### config.mk
export PLATFORM = asap7
export DESIGN_NAME = gfx_cmd_tx
export DESIGN_NICKNAME = d
export VERILOG_FILES = /design/src/rtl/gfx_cmd_pkg.sv /design/src/rtl/gfx_ep_order.sv /design/src/rtl/gfx_cmd_tx.sv
export SDC_FILE = /design/constraint.sdc
export NUM_CORES = 1
export LEC_CHECK = 0
export ABC_AREA = 1
export BUFFER_PORTS_ARGS = -buffer_cell BUFx3_ASAP7_75t_R
export CORE_AREA = 1 1 11.8 12
export CORNER = WC
export CTS_CLUSTER_SIZE = 8
export DETAILED_ROUTE_END_ITERATION = 10
export DIE_AREA = 0 0 12.8 13
export PLACE_DENSITY_LB_ADDON = 0.15
export SYNTH_ARGS = -nofsm -noshare
export SYNTH_HDL_FRONTEND = slang
export SYNTH_SLANG_ARGS = --single-unit
### constraint.sdc
# times in ps, capacitances in fF
create_clock -name clk -period 490 [get_ports clk]
set_input_delay 49 -clock clk [delete_from_list [all_inputs] [get_ports clk]]
set_output_delay 49 -clock clk [all_outputs]
set_load 0.5 [all_outputs]
### src/rtl/gfx_cmd_pkg.sv
// rtl/gfx_cmd_pkg.sv - shared opcodes, frame lengths and tx state type for gfx_cmd_tx
// Purpose: constants and types common to the draw-command transmitter.
// Ports: none (package).
package gfx_cmd_pkg;

  localparam logic [7:0] OP_LINE  = 8'h4C;
  localparam logic [7:0] OP_POINT = 8'h50;

  // Parameter bytes following the opcode, and seed bytes closing a line.
  localparam int POINT_PARAMS = 3;
  localparam int LINE_PARAMS  = 5;
  localparam int SEED_BYTES   = 2;

  // Whole-frame lengths; a line frame adds PAD_CYCLES filler bytes.
  localparam int POINT_FRAME_LEN  = 1 + POINT_PARAMS;
  localparam int LINE_FRAME_FIXED = 1 + LINE_PARAMS + SEED_BYTES;

  typedef enum logic [2:0] {
    ST_IDLE,
    ST_OPC,
    ST_PARAM,
    ST_PAD,
    ST_SEED,
    ST_GAP
  } tx_state_t;

endpackage

### src/rtl/gfx_ep_order.sv
// rtl/gfx_ep_order.sv - combinational compare-and-swap of line endpoints
// Purpose: when en is high and x0 > x1, swaps (x0,y0) with (x1,y1) so the
//          start point has the smaller x; otherwise passes endpoints through.
// Ports: en (swap permitted), x0_i/y0_i/x1_i/y1_i (raw endpoints),
//        x0_o/y0_o/x1_o/y1_o (ordered endpoints).
module gfx_ep_order (
  input  logic       en,
  input  logic [7:0] x0_i,
  input  logic [7:0] y0_i,
  input  logic [7:0] x1_i,
  input  logic [7:0] y1_i,
  output logic [7:0] x0_o,
  output logic [7:0] y0_o,
  output logic [7:0] x1_o,
  output logic [7:0] y1_o
);

  logic swap;

  assign swap = en && (x0_i > x1_i);
  assign x0_o = swap ? x1_i : x0_i;
  assign y0_o = swap ? y1_i : y0_i;
  assign x1_o = swap ? x0_i : x1_i;
  assign y1_o = swap ? y0_i : y1_i;

endmodule

### src/rtl/gfx_cmd_tx.sv
// rtl/gfx_cmd_tx.sv - serialises point/line draw requests into a CCU command byte stream
// Purpose: accepts one draw request at a time and emits its frame on cmd, one
//          byte per clk: point = 50,X,Y,C; line = 4C,Xs,Ys,Xe,Ye,C,pads,Xs,Ys.
//          Optional macro GFX_CMD_TX_ORDER_EN: lines are reordered so Xs <= Xe.
// Ports: clk, rst_n (sync active-low); req_valid/req_ready handshake with
//        req_line, req_x0, req_y0, req_x1, req_y1, req_colour; cmd (byte out),
//        cmd_active (frame byte on cmd), frame_done (last byte of a frame).
module gfx_cmd_tx
  import gfx_cmd_pkg::*;
#(
  parameter int         PAD_CYCLES = 5,
  parameter int         GAP_CYCLES = 1,
  parameter logic [7:0] IDLE_BYTE  = 8'h00
) (
  input  logic       clk,
  input  logic       rst_n,
  input  logic       req_valid,
  output logic       req_ready,
  input  logic       req_line,
  input  logic [7:0] req_x0,
  input  logic [7:0] req_y0,
  input  logic [7:0] req_x1,
  input  logic [7:0] req_y1,
  input  logic [7:0] req_colour,
  output logic [7:0] cmd,
  output logic       cmd_active,
  output logic       frame_done
);

  localparam logic [7:0] PAD_N     = 8'(PAD_CYCLES);
  localparam logic [7:0] GAP_LAST  = 8'(GAP_CYCLES - 1);
  localparam logic [7:0] PT_LAST   = 8'(POINT_PARAMS - 1);
  localparam logic [7:0] LN_LAST   = 8'(LINE_PARAMS - 1);
  localparam logic [7:0] SEED_LAST = 8'(SEED_BYTES - 1);

  tx_state_t  state_q, state_d, after_frame;
  logic [7:0] cnt_q, cnt_d;
  logic       line_q, line_d;
  logic [7:0] xs_q, xs_d, ys_q, ys_d, xe_q, xe_d, ye_q, ye_d, col_q, col_d;
  logic [7:0] ox0, oy0, ox1, oy1;
  logic       accept;

`ifdef GFX_CMD_TX_ORDER_EN
  gfx_ep_order u_ep_order (
    .en   (req_line),
    .x0_i (req_x0),
    .y0_i (req_y0),
    .x1_i (req_x1),
    .y1_i (req_y1),
    .x0_o (ox0),
    .y0_o (oy0),
    .x1_o (ox1),
    .y1_o (oy1)
  );
`else
  assign ox0 = req_x0;
  assign oy0 = req_y0;
  assign ox1 = req_x1;
  assign oy1 = req_y1;
`endif

  assign accept = req_valid && req_ready;

  always_ff @(posedge clk) begin
    if (!rst_n) begin
      state_q <= ST_IDLE;
      cnt_q   <= '0;
      line_q  <= 1'b0;
      xs_q    <= '0;
      ys_q    <= '0;
      xe_q    <= '0;
      ye_q    <= '0;
      col_q   <= '0;
    end else begin
      state_q <= state_d;
      cnt_q   <= cnt_d;
      line_q  <= line_d;
      xs_q    <= xs_d;
      ys_q    <= ys_d;
      xe_q    <= xe_d;
      ye_q    <= ye_d;
      col_q   <= col_d;
    end
  end

  always_comb begin
    state_d = state_q;
    cnt_d   = cnt_q;
    line_d  = line_q;
    xs_d    = xs_q;
    ys_d    = ys_q;
    xe_d    = xe_q;
    ye_d    = ye_q;
    col_d   = col_q;
    // With no gap the frame's last cycle doubles as the acceptance cycle.
    after_frame = ST_GAP;
    if (GAP_CYCLES == 0) after_frame = accept ? ST_OPC : ST_IDLE;
    // req_ready is only high in IDLE or on a zero-gap last byte, so capture
    // never disturbs a frame in flight.
    if (accept) begin
      line_d = req_line;
      xs_d   = ox0;
      ys_d   = oy0;
      xe_d   = ox1;
      ye_d   = oy1;
      col_d  = req_colour;
    end
    case (state_q)
      ST_IDLE: if (accept) state_d = ST_OPC;
      ST_OPC: begin
        state_d = ST_PARAM;
        cnt_d   = '0;
      end
      ST_PARAM: begin
        if (cnt_q == (line_q ? LN_LAST : PT_LAST)) begin
          cnt_d = '0;
          if (!line_q) state_d = after_frame;
          else if (PAD_CYCLES > 0) begin
            state_d = ST_PAD;
            cnt_d   = PAD_N;
          end else state_d = ST_SEED;
        end else cnt_d = cnt_q + 8'd1;
      end
      // Pads count down to 1 so the counter never passes through zero.
      ST_PAD: begin
        if (cnt_q == 8'd1) begin
          state_d = ST_SEED;
          cnt_d   = '0;
        end else cnt_d = cnt_q - 8'd1;
      end
      ST_SEED: begin
        if (cnt_q == SEED_LAST) begin
          state_d = after_frame;
          cnt_d   = '0;
        end else cnt_d = cnt_q + 8'd1;
      end
      ST_GAP: begin
        if (cnt_q == GAP_LAST) begin
          state_d = ST_IDLE;
          cnt_d   = '0;
        end else cnt_d = cnt_q + 8'd1;
      end
      default: state_d = ST_IDLE;
    endcase
  end

  always_comb begin
    cmd        = IDLE_BYTE;
    cmd_active = 1'b0;
    frame_done = 1'b0;
    case (state_q)
      ST_OPC: begin
        cmd        = line_q ? OP_LINE : OP_POINT;
        cmd_active = 1'b1;
      end
      ST_PARAM: begin
        cmd_active = 1'b1;
        case (cnt_q)
          8'd0:    cmd = xs_q;
          8'd1:    cmd = ys_q;
          8'd2:    cmd = line_q ? xe_q : col_q;
          8'd3:    cmd = ye_q;
          default: cmd = col_q;
        endcase
        frame_done = !line_q && (cnt_q == PT_LAST);
      end
      ST_PAD: cmd_active = 1'b1;
      ST_SEED: begin
        cmd        = (cnt_q == 8'd0) ? xs_q : ys_q;
        cmd_active = 1'b1;
        frame_done = (cnt_q == SEED_LAST);
      end
      default: ;
    endcase
    req_ready = (state_q == ST_IDLE) || ((GAP_CYCLES == 0) && frame_done);
  end

endmodule
==> flow_metrics.env, run 1 <==
export IMPL_cts_num_sinks=52
export IMPL_layout_cell_share_with_drive_strength_beyond_1_pct=46.7
export IMPL_synthDominantCellAreaShare_pct=29.7
export IMPL_layout_cells_most_common="BUFx2"
export IMPL_worst_pin_slew_ps=176
export IMPL_internal_power_uw=405
export IMPL_power_per_cell_area_nw_per_um2=11700
export IMPL_std_cell_rows=40
export IMPL_fin_cells=568
export IMPL_netlist_cell_types=29
export IMPL_via_count_of_the_first_global_routing_pass=3493
export IMPL_final_antenna_net_count=0
export IMPL_route_vias_total=3632
export IMPL_worst_ir_drop_vdd_mv=4.76
export IMPL_grt_start_max_net_pins=43
export IMPL_detail_route_drc_violations=0
export IMPL_p_comb_share_pct=65.6
export IMPL_global_router_s_overall_resource_usage_pct=7.72
export IMPL_h_tree_depth=2
export IMPL_cts_tree="done"
export IMPL_rsz0062_at_grt="yes"
export IMPL_hold_viol=0
export IMPL_diodes=0
export IMPL_chipWidth_um=12.8
export IMPL_critical_path_max_stage_delay_ps=101
export IMPL_yosysWarnings=1
export IMPL_clock_skew_final_ps=7.33
export IMPL_min_delay_startpoint="req_x0[5]"
export IMPL_buffer_ports_inserted=54
export IMPL_r2r_setup_slack_ps=20
export IMPL_syn_area_um2=51.0
export IMPL_worst_setup_path_start_kind="flip-flop"
export IMPL_viasPerCell=6.39
export IMPL_fin_worst_hold_slack_ps=3.87
export IMPL_clk_path_buf_depth=2
export IMPL_cp_slowest_cell="DFFHQNx1"
export IMPL_maxCapViolations=0
export IMPL_path_clk_slew_ps=44
export IMPL_rr_startpoint="cnt_q[5]$_SDFFE_PN0P_"
export IMPL_final_setup_viol_count=8
export IMPL_die_area_um2=166
export IMPL_min_delay_path_class="in2reg"
export IMPL_hold_path_cell_cnt=2
export IMPL_switching_share_pct=42.6
export IMPL_dp_hpwl_um=738
export IMPL_leakage_power_uw=0.731
export IMPL_worst_skew_pair_late_latency_ps=89
export IMPL_grt_remaining_overflow=0
export IMPL_synth_net_count=469
export IMPL_numPlacedInstances=508
export IMPL_cts_buffers_inserted=5
export IMPL_first_iter_violations=50
export IMPL_critical_path_top_cell_by_count="NAND2x2"
export IMPL_worst_setup_path_end_kind="primary output"
export IMPL_grt_first_pass_wirelength_um=1640
export IMPL_wl_m2_um=436
export IMPL_m3RoutedLength_um=487
export IMPL_power_switching_uw=301
export IMPL_run_status="complete, but fails checks"
export IMPL_p_clk_share_pct=8.1
export IMPL_setup_slack_ps=-19.6
export IMPL_critical_path_buf_inv_count=2
export IMPL_dpl_cell_area_um2=54.4
export IMPL_critical_path_reg2reg_endpoint="state_q[2]$_SDFFE_PN0P_"
export IMPL_fin_crit_ps=510
export IMPL_synth_largest_area_cell="DFFHQNx1"
export IMPL_avgSynthCellArea_um2=0.120
export IMPL_routed_wirelength_um=1030
export IMPL_commonest_non_fill_non_tap_cells_in_the_layout="60 x BUFx2, 58 x NAND2x1, 58 x BUFx3"
export IMPL_path_max_fanout=7
export IMPL_routed_wire_length_per_instance_um=1.81
export IMPL_critical_path_class="reg2out"
export IMPL_crit_chain="NAND2x2 -> INVx3 -> AND2x4 -> NAND2x2 -> NOR2x1 -> AO21x1 -> NOR3x1 -> OAI21x1 -> BUFx3"
export IMPL_failing_checks="negative setup slack"
export IMPL_highest_achievable_clock_rate_ghz=1.96
export IMPL_finalSetupTns_ps=-132
export IMPL_nets=531
export IMPL_finalMaxSlewViolations=0
export IMPL_coreArea_um2=116
export IMPL_ys_top_cells_by_area="DFFHQNx1 30%, NAND2x1 10%, OA211x2 9.4%"
export IMPL_timing_critical_path_required_ps=441
export IMPL_rr_worst_depth=11
export IMPL_detailedPlace_worstSlack_ps=31.2
export IMPL_yosys_register_bits=52
export IMPL_firstDrtPassIters=2
export IMPL_seq_power_share_pct=26.4
export IMPL_worst_hold_path_endpoint="xs_q[5]$_SDFFE_PN0P_"
export IMPL_relSlewSlack_pct=45.1
export IMPL_crit_family="simple AND/OR/NAND/NOR gates"
export IMPL_design_portCount=55
export IMPL_netlist_instances=425
export IMPL_period_share_pct=104
export IMPL_area_delta_synth_final_pct=18.1
export IMPL_ys_seq_area_share_pct=29.7
export IMPL_root_buffer="BUFx4"
export IMPL_initial_utilization_pct=44.0
export IMPL_place_congestion=0.566
export IMPL_m4_length_um=66
export IMPL_stdcell_area_um2=60.3
export IMPL_crit_arrival_ps=461
export IMPL_die_h_um=13
==> through the flow <==
stage,utilization (%),total power (uW)
floorplan,-,555
global placement,46.8,577
finish,52.0,707
detailed placement,46.8,578
CTS,50.8,696
global route,52.0,735
==> final cells by class <==
cell class	instances	area, um2
Timing Repair Buffer	123	10.4
Tap cell	80	2.33
Clock buffer	7	0.787
Inverter	30	1.41
Multi-Input combinational cell	275	29.9
Fill cell	608	55.8
Clock inverter	1	0.321
Sequential cell	52	15.2
==> worst register-to-register path, stage delays in order (launching register included) <==
cell and delay (ps):
DFFHQNx1 95, NAND2x1 35, NOR2x2 36, BUFx6f 38, NAND2x2 28, BUFx2 37
BUFx2 27, AND2x4 31, NOR2x2 19, NAND2x2 52, OAI21x1 30, AOI21x1 19
==> per-layer routing <==
layer	up-vias	part of all wire, %	track usage (%)
M2	1914	42	17.7
M6	0	0	0
M7	-	0	0
M1	1514	-	-
M4	47	6.4	2.30
M5	0	3.8	2.86
M3	157	47	14.9
==> power groups by stage <==
stage / registers (uW) / logic (uW) / clock network, uW
2_1_floorplan: 186 / 369 / 0
3_3_place_gp: 192 / 385 / 0
3_5_place_dp: 191 / 387 / 0
4_1_cts: 187 / 451 / 58.2
5_1_grt: 189 / 486 / 60.7
6_report: 186 / 464 / 57.0
==> registers in the layout, indices dropped and copies added, names as in the netlist <==
name     count
col_q        8
xs_q         8
cnt_q        8
ye_q         8
state_q      3
xe_q         8
ys_q         8
line_q       1
==> worst max path at each step <==
| stage | slack, ps | depth (start not counted) | end | start |
|---|---|---|---|---|
| floorplan | 68 | 7 | frame_done | state_q[2]$_SDFFE_PN0P_ |
| global placement | 33 | 8 | cmd[1] | cnt_q[1]$_SDFFE_PN0P_ |
| detailed placement | 31 | 8 | cmd[1] | cnt_q[1]$_SDFFE_PN0P_ |
| CTS | -23 | 8 | cmd[6] | cnt_q[5]$_SDFFE_PN0P_ |
| global route | -36 | 9 | cmd[3] | cnt_q[1]$_SDFFE_PN0P_ |
| finish | -20 | 9 | cmd[3] | cnt_q[1]$_SDFFE_PN0P_ |
==> logic make-up (layout without fill, tap and decap cells) <==
kind of cell / after synthesis / in the layout / synth area share [%]
compound gates: 128 / 128 / 27.8
buf+inv: 99 / 161 / 13.0
flops: 52 / 52 / 29.7
xor+xnor: 7 / 7 / 2.20
simple gates: 139 / 140 / 27.3
==> synthesized netlist by cell type, drive strengths merged <==
| master | n |
|---|---|
| OR3 | 2 |
| OAI22 | 10 |
| NAND2 | 66 |
| AO21 | 29 |
| AOI22 | 1 |
| OA21 | 14 |
| INV | 30 |
| OR2 | 8 |
| AND2 | 7 |
| NOR2 | 28 |
| AOI21 | 20 |
| NAND3 | 4 |
| NOR3 | 12 |
| AO32 | 1 |
| OR4 | 1 |
| OA211 | 41 |
| OAI21 | 12 |
| BUF | 69 |
| AND4 | 1 |
| XOR2 | 7 |
| DFFHQN | 52 |
| AND3 | 10 |
==> timing repair <==
item,in CTS,in global routing
gates resized for setup,21,3
setup buffers,18,2
setup endpoints to repair,9,10
hold endpoints to repair,19,12
gates cloned,1,0
hold buffers,19,12
pin swaps,13,10
(Power assumes the default switching activity.)
==> run 2: changes to the inputs <==
--- a/config.mk
+++ b/config.mk
@@ -6,12 +6,14 @@
 export NUM_CORES = 1
 export LEC_CHECK = 0
 export ABC_AREA = 1
-export BUFFER_PORTS_ARGS = -buffer_cell BUFx3_ASAP7_75t_R
+export CELL_PAD_IN_SITES_DETAIL_PLACEMENT = 0
+export CELL_PAD_IN_SITES_GLOBAL_PLACEMENT = 1
 export CORE_AREA = 1 1 11.8 12
 export CORNER = WC
 export CTS_CLUSTER_SIZE = 8
 export DETAILED_ROUTE_END_ITERATION = 10
 export DIE_AREA = 0 0 12.8 13
+export DONT_BUFFER_PORTS = 1
 export PLACE_DENSITY_LB_ADDON = 0.15
 export SYNTH_ARGS = -nofsm -noshare
 export SYNTH_HDL_FRONTEND = slang
==> run 2 against run 1 <==
Effect of this change:
- the run still ends with negative setup slack unresolved
- sequential share of layout area is 0.67 points higher
- sequential cell count stayed put
- cell area is 2.6% lower
- total power is 1.2% lower
- utilization is 1.3 points lower
- sequential power hardly changed
- setup slack better by 15 ps
- register-to-register slack better by 28 ps
- first-iteration DRC count is 30% higher
- combinational power is 2% lower
- global-route usage is 0.36 points higher
- critical endpoint is now cmd[4]
- largest cell class unchanged
- highest routed layer unchanged
==> flow_metrics.env, run 2 (same netlist as run 1, synthesis figures left out) <==
export IMPL_hold_viol=0
export IMPL_first_iter_violations=65
export IMPL_detail_route_drc_violations=0
export IMPL_rr_worst_depth=9
export IMPL_root_buffer="BUFx4"
export IMPL_cts_tree="done"
export IMPL_wl_m2_um=457
export IMPL_failing_checks="negative setup slack"
export IMPL_rr_startpoint="cnt_q[0]$_SDFFE_PN0P_"
export IMPL_nets=529
export IMPL_cts_buffers_inserted=5
export IMPL_critical_path_max_stage_delay_ps=106
export IMPL_leakage_power_uw=0.709
export IMPL_worst_setup_path_start_kind="flip-flop"
export IMPL_clock_skew_final_ps=5.41
export IMPL_critical_path_class="reg2out"
export IMPL_die_area_um2=166
export IMPL_timing_critical_path_required_ps=441
export IMPL_buffer_ports_inserted=0
export IMPL_finalMaxSlewViolations=0
export IMPL_dpl_cell_area_um2=49.8
export IMPL_path_max_fanout=6
export IMPL_setup_slack_ps=-4.52
export IMPL_crit_arrival_ps=446
export IMPL_multi_input_comb_area_um2=29.6
export IMPL_highest_achievable_clock_rate_ghz=2.02
export IMPL_numPlacedInstances=454
export IMPL_rsz0062_at_grt="yes"
export IMPL_seqCellArea_um2=15.2
export IMPL_area_delta_synth_final_pct=15.1
export IMPL_worst_setup_path_endpoint="cmd[4]"
export IMPL_via_count_of_the_first_global_routing_pass=3468
export IMPL_finalSetupTns_ps=-6.10
export IMPL_h_tree_depth=2
export IMPL_die_h_um=13
export IMPL_maxCapViolations=0
export IMPL_cp_depth=9
export IMPL_coreArea_um2=116
export IMPL_fin_cells=566
export IMPL_critical_path_top_cell_by_count="NAND2x2"
export IMPL_design_portCount=55
export IMPL_std_cell_rows=40
export IMPL_cp_slowest_cell="DFFHQNx1"
export IMPL_worst_setup_path_end_kind="primary output"
export IMPL_clk_path_buf_depth=2
export IMPL_chipWidth_um=12.8
export IMPL_power_per_cell_area_nw_per_um2=11900
export IMPL_path_clk_slew_ps=44
export IMPL_worst_setup_path_startpoint="cnt_q[1]$_SDFFE_PN0P_"
export IMPL_worst_skew_pair_late_latency_ps=88
export IMPL_global_router_s_overall_resource_usage_pct=8.09
export IMPL_worst_pin_slew_ps=161
export IMPL_stdcell_area_um2=58.7
export IMPL_route_vias_total=3683
export IMPL_place_congestion=0.560
export IMPL_crit_chain="NAND2x2 -> INVx3 -> AND2x4 -> NAND2x2 -> BUFx6f -> NOR2x1 -> AO21x1 -> AOI22x1 -> OAI21x1"
export IMPL_fin_crit_ps=495
export IMPL_initial_utilization_pct=44.0
export IMPL_grt_start_max_net_pins=43
export IMPL_m4_length_um=73
export IMPL_min_delay_path_class="in2reg"
export IMPL_crit_family="simple AND/OR/NAND/NOR gates"
export IMPL_r2r_setup_slack_ps=48
export IMPL_layout_cell_share_with_drive_strength_beyond_1_pct=45.9
export IMPL_relSlewSlack_pct=49.8
export IMPL_routed_wirelength_um=1070
export IMPL_nFillCells=645
export IMPL_period_share_pct=101
export IMPL_worst_ir_drop_vdd_mv=4.48
export IMPL_grt_first_pass_wirelength_um=1690
export IMPL_commonest_non_fill_non_tap_cells_in_the_layout="111 x BUFx2, 60 x NAND2x1, 52 x DFFHQNx1"
export IMPL_routed_top_layer="M5"
export IMPL_diodes=0
export IMPL_critical_path_reg2reg_endpoint="state_q[1]$_SDFFE_PN0P_"
export IMPL_final_antenna_net_count=0
export IMPL_dp_hpwl_um=754
export IMPL_layout_cells_most_common="BUFx2"
export IMPL_routed_wire_length_per_instance_um=1.89
export IMPL_run_status="complete, but fails checks"
export IMPL_m3RoutedLength_um=507
export IMPL_final_setup_viol_count=2
export IMPL_firstDrtPassIters=3
export IMPL_critical_path_buf_inv_count=2
export IMPL_viasPerCell=6.51
export IMPL_grt_remaining_overflow=0
export IMPL_cts_num_sinks=52
[run 2: changes by cell type in the layout (fill, tap and decap cells not counted), moves of 2 or more]
cell / previous run / this run
BUFx3: 58 / 5
INVx1: 25 / 27
NOR2x1: 24 / 22
NAND2x1: 58 / 60
NOR2x2: 4 / 6
NAND2x2: 9 / 6
BUFx2: 60 / 111
[run 2: cell type report]
type	instances	share of cell area, %
Clock inverter	1	0.124
Timing Repair Buffer	122	16.1
Sequential cell	52	25.8
Tap cell	80	3.97
Inverter	30	2.33
Multi-Input combinational cell	274	50.3
Clock buffer	7	1.34
[run 2: worst reg2reg max path: stages (launching register included)]
cell and delay [ps]:
DFFHQNx1 100, BUFx3 40, BUFx3 35, AND2x2 34, AND2x2 35, AOI21x1 39
NOR2x2 35, NAND2x2 51, OAI21x1 31, AOI21x1 20
[run 2: where the power goes]
part,internal (uW),switching [uW],total [uW]
logic,218,238,456
clock network,23.4,32.4,55.9
registers,157,29.8,187
[run 2: timing repair]
item                                   4_1_cts  5_1_grt
cloned                                       1        0
setup endpoints to repair                    9        9
endpoints found under the hold margin       41        0
gates resized for setup                      9        5
setup buffers                               15        6
pin swaps                                    5        2
hold buffers                                82        0
[run 2: how the worst min path moves through the flow]
stage,from,to,slack (ps),depth (start not counted)
final,rst_n,ys_q[3]$_SDFFE_PN0P_,12,2
after global routing,rst_n,ys_q[3]$_SDFFE_PN0P_,6,2
after CTS,rst_n,ys_q[6]$_SDFFE_PN0P_,10,2
after detailed placement,req_y1[5],ye_q[5]$_SDFFE_PN0P_,80,1
after global placement,req_y1[3],ye_q[3]$_SDFFE_PN0P_,80,1
after floorplan,rst_n,cnt_q[6]$_SDFFE_PN0P_,76,3
[run 2: metrics by stage]
stage,util (%),hold WS (ps),setup WS (ps),total power [uW]
after CTS,50.1,9.54,-8.38,690
final,50.6,12.2,-4.52,698
after global routing,50.6,5.87,-22.1,726
after floorplan,-,75.9,68.0,555
after detailed placement,42.9,79.9,56.7,569
after global placement,42.9,79.7,57.6,568
[run 2: metal layers]
metal	vias up	GRT usage, %
M1	1509	-
M2	2000	18.5
M3	142	15.5
M4	32	3.28
M5	0	2.26
M6	0	0
M7	-	0
==> run 3: changes to the inputs <==
--- a/config.mk
+++ b/config.mk
@@ -5,14 +5,13 @@
 export SDC_FILE = /design/constraint.sdc
 export NUM_CORES = 1
 export LEC_CHECK = 0
-export ABC_AREA = 1
 export CELL_PAD_IN_SITES_DETAIL_PLACEMENT = 0
 export CELL_PAD_IN_SITES_GLOBAL_PLACEMENT = 1
-export CORE_AREA = 1 1 11.8 12
+export CORE_AREA = 1 1 11.6 11.8
 export CORNER = WC
 export CTS_CLUSTER_SIZE = 8
 export DETAILED_ROUTE_END_ITERATION = 10
-export DIE_AREA = 0 0 12.8 13
+export DIE_AREA = 0 0 12.6 12.8
 export DONT_BUFFER_PORTS = 1
 export PLACE_DENSITY_LB_ADDON = 0.15
 export SYNTH_ARGS = -nofsm -noshare
==> run 3 against run 2 <==
Effect of this change:
- the flow still finishes with violations (negative setup slack)
- global-route usage rose by 0.36 points
- sequential share of layout area rose by 0.80 points
- non-clock buffer count rose by 13
- synthesized cell count fell by 5.2%
- sequential power fell by 2%
- die area fell by 3.1%
- clock-buffer cell count fell by 1
- hold slack got worse by 5.0 ps
- largest power group unchanged
==> flow_metrics.env, run 3 <==
export IMPL_critical_path_class="reg2out"
export IMPL_critical_path_max_stage_delay_ps=99
export IMPL_run_status="complete, but fails checks"
export IMPL_synth_compound_area_share_pct=31.3
export IMPL_layout_cells_most_common="BUFx2"
export IMPL_failing_checks="negative setup slack"
export IMPL_fin_worst_hold_slack_ps=7.18
export IMPL_netlist_cell_types=33
export IMPL_final_setup_viol_count=8
export IMPL_avgSynthCellArea_um2=0.122
export IMPL_initial_utilization_pct=44.2
export IMPL_worst_setup_path_end_kind="primary output"
export IMPL_synth_net_count=447
export IMPL_rr_startpoint="cnt_q[7]$_SDFFE_PN0P_"
export IMPL_place_congestion=0.560
export IMPL_detail_route_drc_violations=0
export IMPL_leakage_power_uw=0.696
export IMPL_cts_tree="done"
export IMPL_commonest_non_fill_non_tap_cells_in_the_layout="122 x BUFx2, 51 x DFFHQNx1, 48 x OA211x2"
export IMPL_postSynth_asyncResetShare_pct=0
export IMPL_chipWidth_um=12.6
export IMPL_period_share_pct=110
export IMPL_post_synth_and_or_nand_nor_area_fraction_pct=20.5
export IMPL_dp_hpwl_um=812
export IMPL_fin_crit_ps=541
export IMPL_ys_seq_area_share_pct=31.0
export IMPL_synth_largest_area_cell="DFFHQNx1"
export IMPL_share_of_synthesized_cell_area_in_full_adder_half_adder_and_majority_cells_pct=0
export IMPL_worst_setup_path_startpoint="cnt_q[7]$_SDFFE_PN0P_"
export IMPL_root_buffer="BUFx2"
export IMPL_dpl_cell_area_um2=48.1
export IMPL_cts_buffers_inserted=5
export IMPL_via_count_of_the_first_global_routing_pass=3631
export IMPL_clk_path_buf_depth=2
export IMPL_grt_start_max_net_pins=54
export IMPL_finalMaxSlewViolations=0
export IMPL_worst_skew_pair_late_latency_ps=89
export IMPL_netlist_top_cells_count="73 x BUFx2, 52 x DFFHQNx1, 48 x NAND2x1, 48 x OA211x2, 30 x AO21x1"
export IMPL_routed_wire_length_per_instance_um=2.06
export IMPL_first_iter_violations=126
export IMPL_r2r_setup_slack_ps=7
export IMPL_crit_chain="AND5x2 -> AND4x1 -> BUFx6f -> NAND2x2 -> AO33x2 -> AO221x1"
export IMPL_layout_core_utilization_pct=51.4
export IMPL_yosysWarnings=1
export IMPL_viasPerCell=7.00
export IMPL_relSlewSlack_pct=24.8
export IMPL_buffer_ports_inserted=0
export IMPL_path_max_fanout=8
export IMPL_routed_wirelength_um=1130
export IMPL_min_delay_startpoint="rst_n"
export IMPL_coreArea_um2=111
export IMPL_area_delta_synth_final_pct=16.4
export IMPL_yosys_register_bits=52
export IMPL_synthXorXnorAreaFrac_pct=3.27
export IMPL_std_cell_rows=39
export IMPL_min_delay_path_class="in2reg"
export IMPL_synth_comb_area_leader="compound AO/OA/AOI/OAI gates"
export IMPL_crit_arrival_ps=492
export IMPL_maxCapViolations=0
export IMPL_route_vias_total=3827
export IMPL_design_portCount=55
export IMPL_hold_viol=0
export IMPL_clock_skew_final_ps=8.58
export IMPL_detailedPlace_worstSlack_ps=39.1
export IMPL_global_router_s_overall_resource_usage_pct=8.45
export IMPL_layout_cell_share_with_drive_strength_beyond_1_pct=55.0
export IMPL_firstDrtPassIters=4
export IMPL_diodes=0
export IMPL_die_h_um=12.8
export IMPL_die_area_um2=161
export IMPL_synthDominantCellAreaShare_pct=31.0
export IMPL_setup_slack_ps=-50.8
export IMPL_cts_num_sinks=52
export IMPL_nets=512
export IMPL_final_antenna_net_count=0
export IMPL_netlist_instances=403
export IMPL_grt_remaining_overflow=0
export IMPL_rsz0062_at_grt="yes"
export IMPL_timing_critical_path_required_ps=441
export IMPL_worst_setup_path_start_kind="flip-flop"
export IMPL_worst_ir_drop_vdd_mv=4.77
export IMPL_highest_achievable_clock_rate_ghz=1.85
export IMPL_h_tree_depth=2
export IMPL_grt_first_pass_wirelength_um=1770
export IMPL_synth_ff_type="DFFHQNx1"
export IMPL_ys_top_cells_by_area="DFFHQNx1 31%, OA211x2 11%, BUFx2 11%"
export IMPL_syn_area_um2=49.0
export IMPL_most_repeated_cell_in_the_gate_level_netlist_after_synthesis="BUFx2"
export IMPL_worst_pin_slew_ps=241
export IMPL_cp_slowest_cell="DFFHQNx1"
export IMPL_power_per_cell_area_nw_per_um2=11500
export IMPL_stdcell_area_um2=57.0
export IMPL_path_clk_slew_ps=75
==> run 3: kinds of logic (layout without fill, tap and decap cells) <==
kind of cell / Yosys count / count (layout)
AO/OA/AOI/OAI: 133 / 133
AND/OR/NAND/NOR: 109 / 109
buffers and inverters: 99 / 165
flip-flops: 52 / 52
XOR/XNOR: 10 / 10
==> run 3: critical path, delay by kind of cell (launching register included) <==
kind / cells / cell delay [ps]
buf+inv: 1 / 37
flops: 1 / 99
simple gates: 3 / 153
compound gates: 2 / 110
==> run 3: final cells by class <==
type,instances,area [um2]
Inverter,22,0.977
Sequential cell,52,15.2
Fill cell,630,53.9
Clock inverter,2,0.175
Clock buffer,6,0.481
Tap cell,78,2.27
Multi-Input combinational cell,252,27.4
Timing Repair Buffer,135,10.5
==> run 3: what timing repair did <==
action / in CTS / in global routing
endpoints found under the setup margin: 9 / 10
pin swaps: 7 / 4
gates cloned: 0 / 0
hold endpoints to repair: 51 / 2
resized for setup: 13 / 3
setup buffers: 13 / 3
hold buffers: 85 / 2
==> run 3: metrics by stage <==
stage / power [uW] / instances / TNS [ps]
CTS: 648 / 542 / -283
finish: 657 / 547 / -314
detailed placement: 556 / 436 / 0
floorplan: 535 / 403 / -4.40
global route: 681 / 547 / -451
global placement: 555 / 436 / 0
==> run 3: layer usage <==
metal  vias up  global-route usage (%)  routed length (um)
M2        2088                    18.7                 445
M7           -                       0                   0
M5           0                    1.94                  33
M1        1523                       -                   -
M3         181                    18.0                 570
M6           0                       0                   0
M4          35                    2.16                  80
==> run 3: power breakdown <==
| part | switching (uW) | leakage [uW] | internal, uW | total [uW] |
|---|---|---|---|---|
| combinational | 191 | 0.543 | 236 | 428 |
| clock | 32.8 | 0.00943 | 13.2 | 46.0 |
| sequential | 29.2 | 0.144 | 153 | 183 |
| total | 253 | 0.696 | 403 | 657 |
==> run 3: path summary, 6_finish.rpt <==
kind / end / cells past startpoint
setup / recovery: cmd[4] / 6
hold / removal: cnt_q[1]$_SDFFE_PN0P_ / 2
setup reg to reg: cnt_q[3]$_SDFFE_PN0P_ / 8
hold reg to reg: ye_q[1]$_SDFFE_PN0P_ / 3
